===== src/rtl/alu_driver_if.sv =====
// Bundled command, ALU-side and response signals of the ALU driver.
// The slave modport is the driver's view; master is the environment's view.
interface alu_driver_if #(
  parameter int N  = 4,
  parameter int SW = $clog2(N) + 1
);
  logic          cmd_valid;
  logic          cmd_ready;
  logic [2:0]    cmd_op;
  logic [N-1:0]  cmd_a;
  logic [N-1:0]  cmd_b;
  logic [SW-1:0] cmd_shamt;

  logic          alu_start;
  logic [2:0]    alu_op;
  logic [N-1:0]  alu_a;
  logic [N-1:0]  alu_b;
  logic [N-1:0]  alu_y;
  logic [N-1:0]  alu_y_ext;
  logic          alu_ovf;

  logic          rsp_valid;
  logic          rsp_ready;
  logic [2:0]    rsp_op;
  logic [N-1:0]  rsp_y;
  logic [N-1:0]  rsp_y_ext;
  logic          rsp_ovf;

  logic          busy;
  logic [7:0]    ops_done;

  modport slave (
    input  cmd_valid, cmd_op, cmd_a, cmd_b, cmd_shamt,
    input  alu_y, alu_y_ext, alu_ovf,
    input  rsp_ready,
    output cmd_ready, alu_start, alu_op, alu_a, alu_b,
    output rsp_valid, rsp_op, rsp_y, rsp_y_ext, rsp_ovf,
    output busy, ops_done
  );

  modport master (
    output cmd_valid, cmd_op, cmd_a, cmd_b, cmd_shamt,
    output alu_y, alu_y_ext, alu_ovf,
    output rsp_ready,
    input  cmd_ready, alu_start, alu_op, alu_a, alu_b,
    input  rsp_valid, rsp_op, rsp_y, rsp_y_ext, rsp_ovf,
    input  busy, ops_done
  );
endinterface


===== src/rtl/alu_driver.sv =====
// Sequences one command at a time through a multi-cycle ALU: latch operands,
// pulse start, wait W cycles, capture the result and hold it until consumed.
module alu_driver #(
  parameter int N  = 4,
  parameter int SW = $clog2(N) + 1
) (
  input  logic        clk,
  input  logic        rst_n,
  alu_driver_if.slave bus
);
  localparam int CW = $clog2(N + 1);

  typedef enum logic [1:0] {IDLE = 2'd0, START = 2'd1, RUN = 2'd2, DONE = 2'd3} state_t;

  state_t        r_state;
  state_t        w_next;
  logic [CW-1:0] r_count;
  logic [CW-1:0] w_wait;
  logic [SW-1:0] w_shamt;
  logic [2:0]    r_aluOp;
  logic [N-1:0]  r_aluA;
  logic [N-1:0]  r_aluB;
  logic [2:0]    r_rspOp;
  logic [N-1:0]  r_rspY;
  logic [N-1:0]  r_rspYExt;
  logic          r_rspOvf;
  logic [7:0]    r_opsDone;
  logic          w_cmdFire;
  logic          w_rspFire;
  logic          w_lastRun;
  logic          w_isShift;

  assign w_shamt   = bus.cmd_shamt;
  assign w_isShift = (bus.cmd_op == 3'b101) || (bus.cmd_op == 3'b110);
  assign w_cmdFire = (r_state == IDLE) && bus.cmd_valid;
  assign w_rspFire = (r_state == DONE) && bus.rsp_ready;
  assign w_lastRun = (r_state == RUN) && (r_count == CW'(1));

  // Shifts run one ALU cycle per bit, so their wait is the clamped shift amount.
  always_comb begin
    w_wait = CW'(N);
    if (w_isShift) begin
      if (w_shamt == '0) begin
        w_wait = CW'(1);
      end else if (int'(w_shamt) < N) begin
        w_wait = CW'(w_shamt);
      end
    end
  end

  always_ff @(posedge clk or negedge rst_n) begin
    if (!rst_n) begin
      r_state <= IDLE;
    end else begin
      r_state <= w_next;
    end
  end

  // cmd_ready is gated by rst_n so nothing is offered while reset is held.
  always_comb begin
    w_next        = r_state;
    bus.cmd_ready = 1'b0;
    bus.alu_start = 1'b0;
    bus.rsp_valid = 1'b0;
    bus.busy      = 1'b1;
    case (r_state)
      IDLE: begin
        bus.busy      = 1'b0;
        bus.cmd_ready = rst_n;
        if (bus.cmd_valid) begin
          w_next = START;
        end
      end
      START: begin
        bus.alu_start = 1'b1;
        w_next        = RUN;
      end
      RUN: begin
        if (r_count == CW'(1)) begin
          w_next = DONE;
        end
      end
      DONE: begin
        bus.rsp_valid = 1'b1;
        if (bus.rsp_ready) begin
          w_next = IDLE;
        end
      end
      default: w_next = IDLE;
    endcase
  end

  always_ff @(posedge clk or negedge rst_n) begin
    if (!rst_n) begin
      r_count   <= '0;
      r_aluOp   <= '0;
      r_aluA    <= '0;
      r_aluB    <= '0;
      r_rspOp   <= '0;
      r_rspY    <= '0;
      r_rspYExt <= '0;
      r_rspOvf  <= 1'b0;
      r_opsDone <= '0;
    end else begin
      if (w_cmdFire) begin
        r_aluOp <= bus.cmd_op;
        r_aluA  <= bus.cmd_a;
        r_aluB  <= bus.cmd_b;
        r_count <= w_wait;
      end else if (r_state == RUN) begin
        r_count <= r_count - CW'(1);
        if (w_lastRun) begin
          r_rspOp   <= r_aluOp;
          r_rspY    <= bus.alu_y;
          r_rspYExt <= bus.alu_y_ext;
          r_rspOvf  <= bus.alu_ovf;
        end
      end
      if (w_rspFire) begin
        r_opsDone <= r_opsDone + 8'd1;
      end
    end
  end

  assign bus.alu_op    = r_aluOp;
  assign bus.alu_a     = r_aluA;
  assign bus.alu_b     = r_aluB;
  assign bus.rsp_op    = r_rspOp;
  assign bus.rsp_y     = r_rspY;
  assign bus.rsp_y_ext = r_rspYExt;
  assign bus.rsp_ovf   = r_rspOvf;
  assign bus.ops_done  = r_opsDone;
endmodule


===== src/flat_wrapper.sv =====
// flat-port wrapper written by rule: the top's interface ports become plain ports
module alu_driver_flat 
#(
  parameter int N  = 4,
  parameter int SW = $clog2(N) + 1
)
  (clk, rst_n, bus_cmd_valid, bus_cmd_op, bus_cmd_a, bus_cmd_b, bus_cmd_shamt, bus_alu_y, bus_alu_y_ext, bus_alu_ovf, bus_rsp_ready, bus_cmd_ready, bus_alu_start, bus_alu_op, bus_alu_a, bus_alu_b, bus_rsp_valid, bus_rsp_op, bus_rsp_y, bus_rsp_y_ext, bus_rsp_ovf, bus_busy, bus_ops_done);
  alu_driver_if #(.N(N), .SW(SW)) bus_i ();
  input  logic clk;
  input  logic rst_n;
  input wire logic [$bits(bus_i.cmd_valid)-1:0] bus_cmd_valid;
  input wire logic [$bits(bus_i.cmd_op)-1:0] bus_cmd_op;
  input wire logic [$bits(bus_i.cmd_a)-1:0] bus_cmd_a;
  input wire logic [$bits(bus_i.cmd_b)-1:0] bus_cmd_b;
  input wire logic [$bits(bus_i.cmd_shamt)-1:0] bus_cmd_shamt;
  input wire logic [$bits(bus_i.alu_y)-1:0] bus_alu_y;
  input wire logic [$bits(bus_i.alu_y_ext)-1:0] bus_alu_y_ext;
  input wire logic [$bits(bus_i.alu_ovf)-1:0] bus_alu_ovf;
  input wire logic [$bits(bus_i.rsp_ready)-1:0] bus_rsp_ready;
  output wire logic [$bits(bus_i.cmd_ready)-1:0] bus_cmd_ready;
  output wire logic [$bits(bus_i.alu_start)-1:0] bus_alu_start;
  output wire logic [$bits(bus_i.alu_op)-1:0] bus_alu_op;
  output wire logic [$bits(bus_i.alu_a)-1:0] bus_alu_a;
  output wire logic [$bits(bus_i.alu_b)-1:0] bus_alu_b;
  output wire logic [$bits(bus_i.rsp_valid)-1:0] bus_rsp_valid;
  output wire logic [$bits(bus_i.rsp_op)-1:0] bus_rsp_op;
  output wire logic [$bits(bus_i.rsp_y)-1:0] bus_rsp_y;
  output wire logic [$bits(bus_i.rsp_y_ext)-1:0] bus_rsp_y_ext;
  output wire logic [$bits(bus_i.rsp_ovf)-1:0] bus_rsp_ovf;
  output wire logic [$bits(bus_i.busy)-1:0] bus_busy;
  output wire logic [$bits(bus_i.ops_done)-1:0] bus_ops_done;
  assign bus_i.cmd_valid = bus_cmd_valid;
  assign bus_i.cmd_op = bus_cmd_op;
  assign bus_i.cmd_a = bus_cmd_a;
  assign bus_i.cmd_b = bus_cmd_b;
  assign bus_i.cmd_shamt = bus_cmd_shamt;
  assign bus_i.alu_y = bus_alu_y;
  assign bus_i.alu_y_ext = bus_alu_y_ext;
  assign bus_i.alu_ovf = bus_alu_ovf;
  assign bus_i.rsp_ready = bus_rsp_ready;
  assign bus_cmd_ready = bus_i.cmd_ready;
  assign bus_alu_start = bus_i.alu_start;
  assign bus_alu_op = bus_i.alu_op;
  assign bus_alu_a = bus_i.alu_a;
  assign bus_alu_b = bus_i.alu_b;
  assign bus_rsp_valid = bus_i.rsp_valid;
  assign bus_rsp_op = bus_i.rsp_op;
  assign bus_rsp_y = bus_i.rsp_y;
  assign bus_rsp_y_ext = bus_i.rsp_y_ext;
  assign bus_rsp_ovf = bus_i.rsp_ovf;
  assign bus_busy = bus_i.busy;
  assign bus_ops_done = bus_i.ops_done;
  alu_driver #(.N(N), .SW(SW)) u_core (.clk(clk), .rst_n(rst_n), .bus(bus_i));
endmodule

===== config.mk =====
export PLATFORM = ihp-sg13g2
export DESIGN_NAME = alu_driver_flat
export DESIGN_NICKNAME = d
export VERILOG_FILES = /design/src/rtl/alu_driver_if.sv /design/src/rtl/alu_driver.sv /design/src/flat_wrapper.sv
export SDC_FILE = /design/constraint.sdc
export NUM_CORES = 1
export LEC_CHECK = 0
export BUFFER_PORTS_ARGS = -buffer_cell sg13g2_buf_2
export CORE_UTILIZATION = 25
export DETAILED_ROUTE_END_ITERATION = 7
export PLACE_DENSITY = 0.53
export SYNTH_ARGS = -nofsm -noshare
export SYNTH_HDL_FRONTEND = slang
export SYNTH_SLANG_ARGS = --single-unit

===== constraint.sdc =====
create_clock -name clk -period 1 [get_ports clk]
set_input_delay 0.05 -clock clk [delete_from_list [all_inputs] [get_ports clk]]
set_output_delay 0.05 -clock clk [all_outputs]
set_load 0.02 [all_outputs]

==> summary.txt, run 1 <==
Worst setup path
  – Worst endpoint required time: 1.11 ns
  – Slowest cell on the critical path: dfrbpq_1
  – CP top delay family: simple AND/OR/NAND/NOR gates
  – CP Max Fanout: 5
  – WP depth: 5
  – Setup crit end kind: flop
  – CP Launch Point: u_core.r_state[0]$_DFFE_PN0P_
  – Crit path to: u_core.bus.rsp_op[2]$_DFFE_PN0P_
  – Reg2reg setup slack: 0.10 ns
  – Origin of the critical flop-to-flop path: u_core.r_state[0]$_DFFE_PN0P_
  – Critical-path cell list: nand2b_2, nor3_2, nand2_2, buf_2, mux2_1
  – Crit Path Class: flop to flop
  – Arr. time, crit path: 1.01 ns
  – Reg2reg end: u_core.bus.rsp_op[2]$_DFFE_PN0P_
  – R2R depth: 5
  – Crit-path max cell delay: 0.20 ns
  – Buf+Inv Stages, Crit Path: 1
  – Critical Path Source Type: flop

Timing
  – Slew @ Worst Pin: 0.194 ns
  – Final Cycle Share: 89.7%
  – Skew final: 0.00417 ns
  – Setup Viol. Count Final: 0
  – Max-slew violations: 0
  – RSZ-0062 raised after global routing: false
  – F_max: 1.11 GHz
  – Final min period: 0.897 ns
  – Relative slew margins: 92.3%
  – Min setup slack post-route: 0.103 ns
  – Pins over their fanout limit: 0
  – Setup TNS: 0 ns
  – Final Hold Viols: 0

Cells and area
  – # fillers: 672
  – P&R area growth vs syn: 38.9%
  – Inserted Diodes: 0
  – Final nets: 233
  – Fin area: 3780 um^2
  – Fraction of layout cells with a size suffix above 1: 39.4%
  – Commonest non-fill, non-tap cells in the layout: buf_2 (65), dfrbpq_1 (36), mux2_1 (22)
  – Commonest non-fill, non-tap cell in the layout: buf_2

GRT
  – Grt total ovfl: 0
  – Global-route wire length before repair: 8190 um
  – Pin count of the biggest net entering global routing: 9
  – Initial antenna violation count: 0
  – Total global-route track usage: 4.07%
  – Vias in the first global route: 1,146

Die
  – Die width: 139 um
  – Chip height: 139 um
  – Full die area: 19,400 um^2
  – Core area: 10,600 um^2
  – Num ports: 62
  – Initial core utilization: 25.7%
  – Rows: 27
  – Tap cells: 0

Pwr
  – Peak VDD IR: 6080 uV
  – Power Density: 1420 nW/um^2
  – Static Leak: 451 nW
  – PnR Total Power: 5.36 mW

Drt
  – Initial drt markers: 56
  – DRT antenna net count: 0
  – Detailed Route WL: 5600 um
  – Vias: 1,062
  – First-pass DRT Iterations: 3
  – Via/cell ratio: 5.11
  – Routed len/inst: 26.9 um
  – Post-route DRC: 0

Clock tree
  – CTS tree: built
  – Clk root buf: buf_4
  – H-Tree Depth: 3
  – Post-CTS Setup Bufs: 0
  – Clk sink count: 36
  – Number of CTS-inserted buffers: 9
  – Clock latency on the worst-skew pair: 0.22 ns
  – CTS clock-pin slew for the worst setup and hold paths: 0.04 ns
  – Clk buf depth: 2

Logic synthesis
  – Synth Flop Type: dfrbpq_1
  – Net Count, Synth: 135
  – Area of the mapped netlist: 2720 um^2
  – Post-Syn Instances: 108
  – Yosys cell types: 21
  – Register area share after synthesis: 64.8%
  – Synth warnings: 1
  – Syn_area_per_cell: 25.2 um^2
  – Seq cells post-synth: 36

Placed design
  – Placed cell areas: 3360 um^2
  – Setup WS pre-CTS: 0.0820 ns
  – GPL Wtd Cong: 0.480
  – I/O Buffers: 61
  – Hpwl dp: 4310 um

Hold path
  – Hold WC Path Type: primary input to flop

Run status
  – Outcome: finished clean

Run
  – Max-Cap Viols: 0
==> what timing repair did <==
item                                   in CTS  in global routing
hold buffers                                0                 16
endpoints found under the hold margin       0                 17
gates resized for setup                     0                  2
setup endpoints to repair                   0                  3
==> per-layer routing <==
layer | vias up | routed length, um | global-route usage [%]
Metal5 | - | 0 | 0
Metal4 | 0 | 51 | 0
Metal3 | 6 | 2250 | 6.04
Metal2 | 464 | 3300 | 10.8
Metal1 | 592 | - | -
==> logic make-up (layout without fill, tap and decap cells) <==
logic type	count (synthesis)	in the layout	share of synthesized area, %
mux	22	22	14.7
buf+inv	6	106	2.87
compound gates	6	6	2.00
xor+xnor	12	12	6.40
flops	36	36	64.8
simple gates	26	26	9.27
==> power by group <==
part / internal [mW] / total (mW) / switching (mW)
Sequential: 2.81 / 3.05 / 0.243
Clock: 0.342 / 0.684 / 0.342
Combinational: 0.840 / 1.63 / 0.786
==> Yosys cell counts (2+ instances only) <==
cell,count,share of area [%]
nand2b_1,2,0.67
mux2_1,22,15
dfrbpq_1,36,65
nand3_1,3,1.0
and2_1,2,0.67
buf_4,3,1.6
nor2_1,3,0.80
xor2_1,4,2.1
nor2b_1,2,0.67
xnor2_1,8,4.3
a21oi_1,5,1.7
nor3_1,2,0.67
inv_1,2,0.40
nand2_1,5,1.3
and3_1,3,1.4
==> layout make-up <==
class / instances / area, um^2 / share of cell area (%)
flip-flops and latches: 36 / 1760 / 46.6
multi-input cells: 66 / 884 / 23.4
clock inverters: 4 / 21.8 / 0.576
repair buffers: 91 / 971 / 25.7
inverters: 2 / 10.9 / 0.288
clock buffers: 9 / 131 / 3.45
==> worst min-delay path by stage <==
stage                                            end  slack [ns]     startpoint  cells past startpoint
CTS                  u_core.bus.alu_b[0]$_DFFE_PN0P_       0.002   bus_cmd_b[0]                      2
finish              u_core.bus.alu_op[2]$_DFFE_PN0P_        0.01  bus_cmd_op[2]                      3
global placement     u_core.bus.rsp_y[2]$_DFFE_PN0P_        0.24          rst_n                      1
global route         u_core.bus.alu_a[3]$_DFFE_PN0P_       0.002   bus_cmd_a[3]                      2
detailed placement   u_core.bus.rsp_y[2]$_DFFE_PN0P_        0.24          rst_n                      1
floorplan            u_core.bus.alu_a[0]$_DFFE_PN0P_        0.15          rst_n                      0
==> tightest hold or removal path, delay by kind of cell <==
kind / cells / cell delay, ns
buffers and inverters: 2 / 0.10
AOI/OAI and AO/OA: 1 / 0.06
==> state kept, by name, summed over array words and instances (netlist names) <==
register,cells
u_core.bus.alu_a,4
u_core.r_state,2
u_core.bus.rsp_ovf,1
u_core.bus.rsp_op,3
u_core.bus.alu_op,3
u_core.bus.alu_b,4
u_core.bus.ops_done,8
u_core.bus.rsp_y,4
u_core.bus.rsp_y_ext,4
u_core.r_count,3
==> per-stage QoR <==
stage / std cells / utilization [%] / hold slack (ns)
floorplan: 108 / - / 0.147
CTS: 192 / 33.2 / 0.00190
detailed placement: 179 / 31.8 / 0.242
finish: 208 / 35.7 / 0.0143
global route: 208 / 35.7 / 0.00233
global placement: 179 / 31.8 / 0.242
No activity file was read; power rests on OpenSTA's default activity.
==> inputs of run 2 (changes only) <==
--- a/config.mk
+++ b/config.mk
@@ -5,10 +5,10 @@
 export SDC_FILE = /design/constraint.sdc
 export NUM_CORES = 1
 export LEC_CHECK = 0
-export BUFFER_PORTS_ARGS = -buffer_cell sg13g2_buf_2
 export CORE_UTILIZATION = 25
 export DETAILED_ROUTE_END_ITERATION = 7
-export PLACE_DENSITY = 0.53
+export DONT_BUFFER_PORTS = 1
+export PLACE_DENSITY = 0.46
 export SYNTH_ARGS = -nofsm -noshare
 export SYNTH_HDL_FRONTEND = slang
 export SYNTH_SLANG_ARGS = --single-unit
==> summary.txt, run 2 (synthesized netlist as in run 1, its figures left out) <==
Cells and area
  – Fin area: 3370 um^2 (-11%)
  – Commonest non-fill, non-tap cells in the layout: dfrbpq_1 (36), dlygate4sd3_1 (25), mux2_1 (22)
  – Fraction of layout cells with a size suffix above 1: 10.8% (-29 points)
  – P&R area growth vs syn: 24.0%
  – Inserted Diodes: 0 (unchanged)
  – Final nets: 182 (-22%)
  – Commonest non-fill, non-tap cell in the layout: dfrbpq_1
  – Number of flip-flops in the largest register: 8 (unchanged)

Worst setup path
  – CP Max Fanout: 5 (unchanged)
  – Arr. time, crit path: 1.02 ns (about the same)
  – Worst endpoint required time: 1.11 ns (about the same)
  – Critical Path Source Type: flop
  – Crit-path max cell delay: 0.22 ns (+0.02 ns)
  – Crit Path Class: flop to flop
  – Critical-path cell list: and3_1, and4_1, nand3_1, xnor2_1
  – Slowest cell on the critical path: dfrbpq_1
  – CP top delay family: simple AND/OR/NAND/NOR gates
  – Buf+Inv Stages, Crit Path: 0 (-1)
  – Setup crit end kind: flop

Timing
  – Pins over their fanout limit: 1 (+1)
  – RSZ-0062 raised after global routing: true
  – Max-slew violations: 0 (unchanged)
  – Skew final: 0.00558 ns (+0.00141 ns)
  – Setup Viol. Count Final: 0 (unchanged)
  – Final Hold Slack: 0.0383 ns (+0.0240 ns)
  – Final Hold Viols: 0 (unchanged)
  – Setup TNS: 0 ns (unchanged)
  – Relative slew margins: 90.0% (-2.2 points)
  – Slew @ Worst Pin: 0.250 ns (+0.0560 ns)
  – Min setup slack post-route: 0.0827 ns (-0.0203 ns)
  – Final min period: 0.917 ns (+0.0203 ns)
  – F_max: 1.09 GHz (-2.2%)
  – Final Cycle Share: 91.7% (+2.0 points)

Clock tree
  – H-Tree Depth: 3 (unchanged)
  – Clk sink count: 36 (unchanged)
  – Clk buf depth: 2 (unchanged)
  – Clock latency on the worst-skew pair: 0.23 ns (about the same)
  – CTS tree: built
  – Clk root buf: buf_4
  – Number of CTS-inserted buffers: 9 (unchanged)
  – CTS clock-pin slew for the worst setup and hold paths: 0.04 ns (about the same)

Placed design
  – GPL Wtd Cong: 0.512 (+6.7%)
  – Placed cell areas: 2750 um^2 (-18%)
  – Setup WS pre-CTS: 0.0387 ns (-0.0433 ns)
  – I/O Buffers: 0 (-100%)
  – Hpwl dp: 4070 um (-5.5%)

GRT
  – Vias in the first global route: 978 (-15%)
  – Initial antenna violation count: 0 (unchanged)
  – Pin count of the biggest net entering global routing: 38 (+29)
  – Global-route wire length before repair: 8040 um (-1.8%)
  – Grt total ovfl: 0 (unchanged)
  – Total global-route track usage: 4.14% (+0.067 points)

Pwr
  – Peak VDD IR: 6020 uV (-0.98%)
  – Power Density: 1490 nW/um^2 (+5.0%)
  – Static Leak: 474 nW (+5.1%)
  – PnR Total Power: 5.03 mW (-6.3%)

Die
  – Rows: 27 (unchanged)
  – Full die area: 19,400 um^2 (unchanged)
  – Tap cells: 0 (unchanged)
  – Initial core utilization: 25.7% (unchanged)
  – Chip height: 139 um (unchanged)
  – Num ports: 62 (unchanged)
  – Core area: 10,600 um^2 (unchanged)
  – Die width: 139 um (unchanged)

Drt
  – DR WL Metal4: 31 um (-39%)
  – DRT antenna net count: 0 (unchanged)
  – Initial drt markers: 42 (-25%)
  – Via/cell ratio: 5.97 (+17%)
  – Routed len/inst: 35.8 um (+33%)
  – WL Metal2: 3360 um (+1.6%)
  – Metal3 WL: 2230 um (-0.71%)
  – Post-route DRC: 0 (unchanged)
  – Vias: 938 (-12%)
  – First-pass DRT Iterations: 4 (+1)
  – Detailed Route WL: 5620 um (+0.29%)

Run status
  – Outcome: finished with violations
  – Failing checks: fanout limit

Run
  – Max-Cap Viols: 0 (unchanged)

Hold path
  – Hold WC Path Type: primary input to flop
run 2: changes by cell type in the layout (fill, tap and decap cells not counted), sizes merged:
cell,delta
buf,-60
dlygate4sd3,+9
run 2: what timing repair did:
action | in CTS | in global routing
resized for setup | 0 | 3
setup endpoints to repair | 0 | 13
setup buffers | 0 | 2
hold buffers | 23 | 3
hold endpoints to repair | 58 | 37
run 2: cell type report:
cell class	count	area [um^2]
inverters	2	10.9
clock inverters	4	21.8
repair buffers	40	568
clock buffers	9	131
multi-input cells	66	880
flip-flops and latches	36	1760
fillers	682	7210
run 2: tightest hold or removal path, cell delays in order:
cell,delay [ns]
nand2b_1,0.07
a21oi_1,0.08
a21oi_1,0.04
run 2: final timing paths:
| check | startpoint | cells past startpoint | to | slack (ns) |
|---|---|---|---|---|
| max in group asynchronous | rst_n | 2 | u_core.bus.alu_op[2]$_DFFE_PN0P_ | 0.50 |
| hold / removal | bus_cmd_shamt[0] | 3 | u_core.r_count[0]$_DFFE_PN0P_ | 0.04 |
| setup reg to reg | u_core.r_state[1]$_DFFE_PN0P_ | 4 | u_core.bus.ops_done[7]$_DFFE_PN0P_ | 0.08 |
| setup / recovery | u_core.r_state[1]$_DFFE_PN0P_ | 4 | u_core.bus.ops_done[7]$_DFFE_PN0P_ | 0.08 |
| min in group asynchronous | rst_n | 2 | u_core.bus.ops_done[5]$_DFFE_PN0P_ | 0.47 |
| hold reg to reg | u_core.bus.ops_done[3]$_DFFE_PN0P_ | 2 | u_core.bus.ops_done[5]$_DFFE_PN0P_ | 0.36 |
run 2: layer usage:
layer / global-route usage, % / vias up / part of all wire [%]
Metal5: 0 / - / 0
Metal2: 11.8 / 436 / 60
Metal1: - / 496 / -
Metal3: 5.57 / 6 / 40
Metal4: 0 / 0 / 0.55
run 2: metrics by stage:
| stage | std cells | utilization, % |
|---|---|---|
| floorplan | 108 | - |
| global placement | 116 | 25.9 |
| detailed placement | 116 | 25.9 |
| CTS | 152 | 30.9 |
| global route | 157 | 31.9 |
| finish | 157 | 31.9 |
run 2: power by group:
part	switching [mW]	internal (mW)	total, mW
Combinational	0.403	0.556	0.959
Clock	0.344	0.341	0.685
Sequential	0.567	2.82	3.38
==> inputs of run 3 (changes only) <==
--- a/config.mk
+++ b/config.mk
@@ -5,10 +5,10 @@
 export SDC_FILE = /design/constraint.sdc
 export NUM_CORES = 1
 export LEC_CHECK = 0
-export CORE_UTILIZATION = 25
+export CORE_UTILIZATION = 54
 export DETAILED_ROUTE_END_ITERATION = 7
 export DONT_BUFFER_PORTS = 1
-export PLACE_DENSITY = 0.46
+export PLACE_DENSITY = 0.81
 export SYNTH_ARGS = -nofsm -noshare
 export SYNTH_HDL_FRONTEND = slang
 export SYNTH_SLANG_ARGS = --single-unit
==> summary.txt, run 3 (synthesized netlist as in run 1, its figures left out) <==
Run status
  – Outcome: finished with violations
  – Failing checks: fanout limit

Timing
  – F_max: 1.06 GHz (-2.4%)
  – Relative slew margins: 91.3% (+1.3 points)
  – Slew @ Worst Pin: 0.218 ns (-0.0324 ns)
  – Final Cycle Share: 94.0% (+2.3 points)
  – Setup Viol. Count Final: 0 (unchanged)
  – Pins over their fanout limit: 1 (unchanged)
  – Final Hold Slack: 0.00636 ns (-0.0319 ns)
  – Skew final: 0.00521 ns (-0.000369 ns)
  – Final Hold Viols: 0 (unchanged)
  – RSZ-0062 raised after global routing: false
  – Setup TNS: 0 ns (unchanged)
  – Max-slew violations: 0 (unchanged)
  – Final min period: 0.940 ns (+0.0229 ns)
  – Min setup slack post-route: 0.0598 ns (-0.0229 ns)

Worst setup path
  – Crit Path Class: flop to flop
  – Worst endpoint required time: 1.09 ns (-0.02 ns)
  – Critical Path Source Type: flop
  – Arr. time, crit path: 1.04 ns (+0.02 ns)
  – R2R depth: 5 (+1)
  – Setup crit end kind: flop
  – CP Max Fanout: 8 (+3)

Placed design
  – Placed cell areas: 2750 um^2 (unchanged)
  – Hpwl dp: 3600 um (-12%)
  – GPL Wtd Cong: 0.515 (+0.51%)
  – I/O Buffers: 0 (unchanged)
  – Placed Instances: 116 (unchanged)
  – Setup WS pre-CTS: 0.0476 ns (+0.00889 ns)

Clock tree
  – CTS tree: built
  – Number of CTS-inserted buffers: 9 (unchanged)
  – Clk sink count: 36 (unchanged)
  – Clk buf depth: 2 (unchanged)
  – Post-CTS Setup Bufs: 0 (unchanged)
  – H-Tree Depth: 3 (unchanged)
  – Clk root buf: buf_4
  – Clock latency on the worst-skew pair: 0.22 ns (about the same)
  – CTS clock-pin slew for the worst setup and hold paths: 0.04 ns (about the same)

Drt
  – Routed len/inst: 33.1 um (-7.4%)
  – Metal3 WL: 2000 um (-10%)
  – DRT antenna net count: 0 (unchanged)
  – WL Metal2: 2920 um (-13%)
  – Vias: 886 (-5.5%)
  – Post-route DRC: 0 (unchanged)
  – Initial drt markers: 64 (+52%)
  – Detailed Route WL: 5000 um (-11%)
  – DR WL Metal4: 75 um (+140%)
  – Via/cell ratio: 5.87 (-1.8%)
  – First-pass DRT Iterations: 4 (unchanged)

Cells and area
  – P&R area growth vs syn: 20.9%
  – Final nets: 176 (-3.3%)
  – # fillers: 203 (-70%)
  – Inserted Diodes: 0 (unchanged)
  – Fin area: 3290 um^2 (-2.5%)
  – Final core occ: 68.5% (+37 points)
  – Commonest non-fill, non-tap cell in the layout: dfrbpq_1
  – Fin cells: 151 (-3.8%)
  – Commonest non-fill, non-tap cells in the layout: dfrbpq_1 (36), mux2_1 (22), dlygate4sd3_1 (21)
  – Fraction of layout cells with a size suffix above 1: 10.6% (-0.23 points)
  – Number of flip-flops in the largest register: 8 (unchanged)

Die
  – Tap cells: 0 (unchanged)
  – Num ports: 62 (unchanged)
  – Rows: 18 (-33%)
  – Initial core utilization: 56.7% (+31 points)
  – Core area: 4800 um^2 (-55%)
  – Full die area: 11,200 um^2 (-42%)
  – Die width: 106 um (-24%)
  – Chip height: 106 um (-24%)

Pwr
  – PnR Total Power: 4.97 mW (-1.2%)
  – Peak VDD IR: 5350 uV (-11%)
  – Power Density: 1510 nW/um^2 (+1.4%)
  – Static Leak: 122 nW (-74%)

GRT
  – Pin count of the biggest net entering global routing: 38 (unchanged)
  – Vias in the first global route: 980 (+0.20%)
  – Total global-route track usage: 6.69% (+2.6 points)
  – Grt total ovfl: 0 (unchanged)
  – Initial antenna violation count: 0 (unchanged)
  – Global-route wire length before repair: 7660 um (-4.8%)

Run
  – Max-Cap Viols: 0 (unchanged)

Hold path
  – Hold-critical path depth: 2 (-1)
  – Hold WC Path Type: primary input to flop
==> run 3: path summary, 6_finish.rpt <==
kind	startpoint	endpoint	slack, ns
min	bus_rsp_ready	u_core.r_state[0]$_DFFE_PN0P_	0.006
min in group asynchronous	rst_n	u_core.bus.ops_done[0]$_DFFE_PN0P_	0.04
max reg2reg	u_core.r_state[0]$_DFFE_PN0P_	u_core.bus.rsp_y[3]$_DFFE_PN0P_	0.06
min reg2reg	u_core.bus.ops_done[7]$_DFFE_PN0P_	u_core.bus.ops_done[7]$_DFFE_PN0P_	0.36
max in group asynchronous	rst_n	u_core.bus.alu_b[3]$_DFFE_PN0P_	0.93
max	u_core.r_state[0]$_DFFE_PN0P_	u_core.bus.rsp_y[3]$_DFFE_PN0P_	0.06
==> run 3: layout make-up <==
cell class	instances	area, um^2	share of cell area, %
Clock buffer	9	131	3.97
Clock inverter	4	21.8	0.662
Inverter	2	10.9	0.331
Multi-Input combinational cell	66	884	26.9
Sequential cell	36	1760	53.6
Timing Repair Buffer	34	479	14.6
==> run 3: timing repair <==
item | in CTS | in global routing
setup endpoints to repair | 0 | 10
gates resized for setup | 0 | 1
hold endpoints to repair | 57 | 36
hold buffers | 21 | 1
==> run 3: power by group <==
part           switching [mW]  total, mW  internal [mW]
sequential              0.568       3.39           2.82
combinational           0.393      0.922          0.529
clock                   0.322      0.663          0.341
==> run 3: worst max-delay path, cell delays in order (launching register included) <==
cell and delay [ns]:
dfrbpq_1 0.20, nand2b_2 0.14, nor3_2 0.09, nand2_2 0.08, buf_2 0.14, mux2_1 0.16
==> run 3: metal layers <==
layer / track usage [%] / vias up / part of all wire (%)
Metal5: 0 / - / 0
Metal4: 0 / 0 / 1.5
Metal3: 9.07 / 4 / 40
Metal2: 19.0 / 402 / 58
Metal1: - / 480 / -
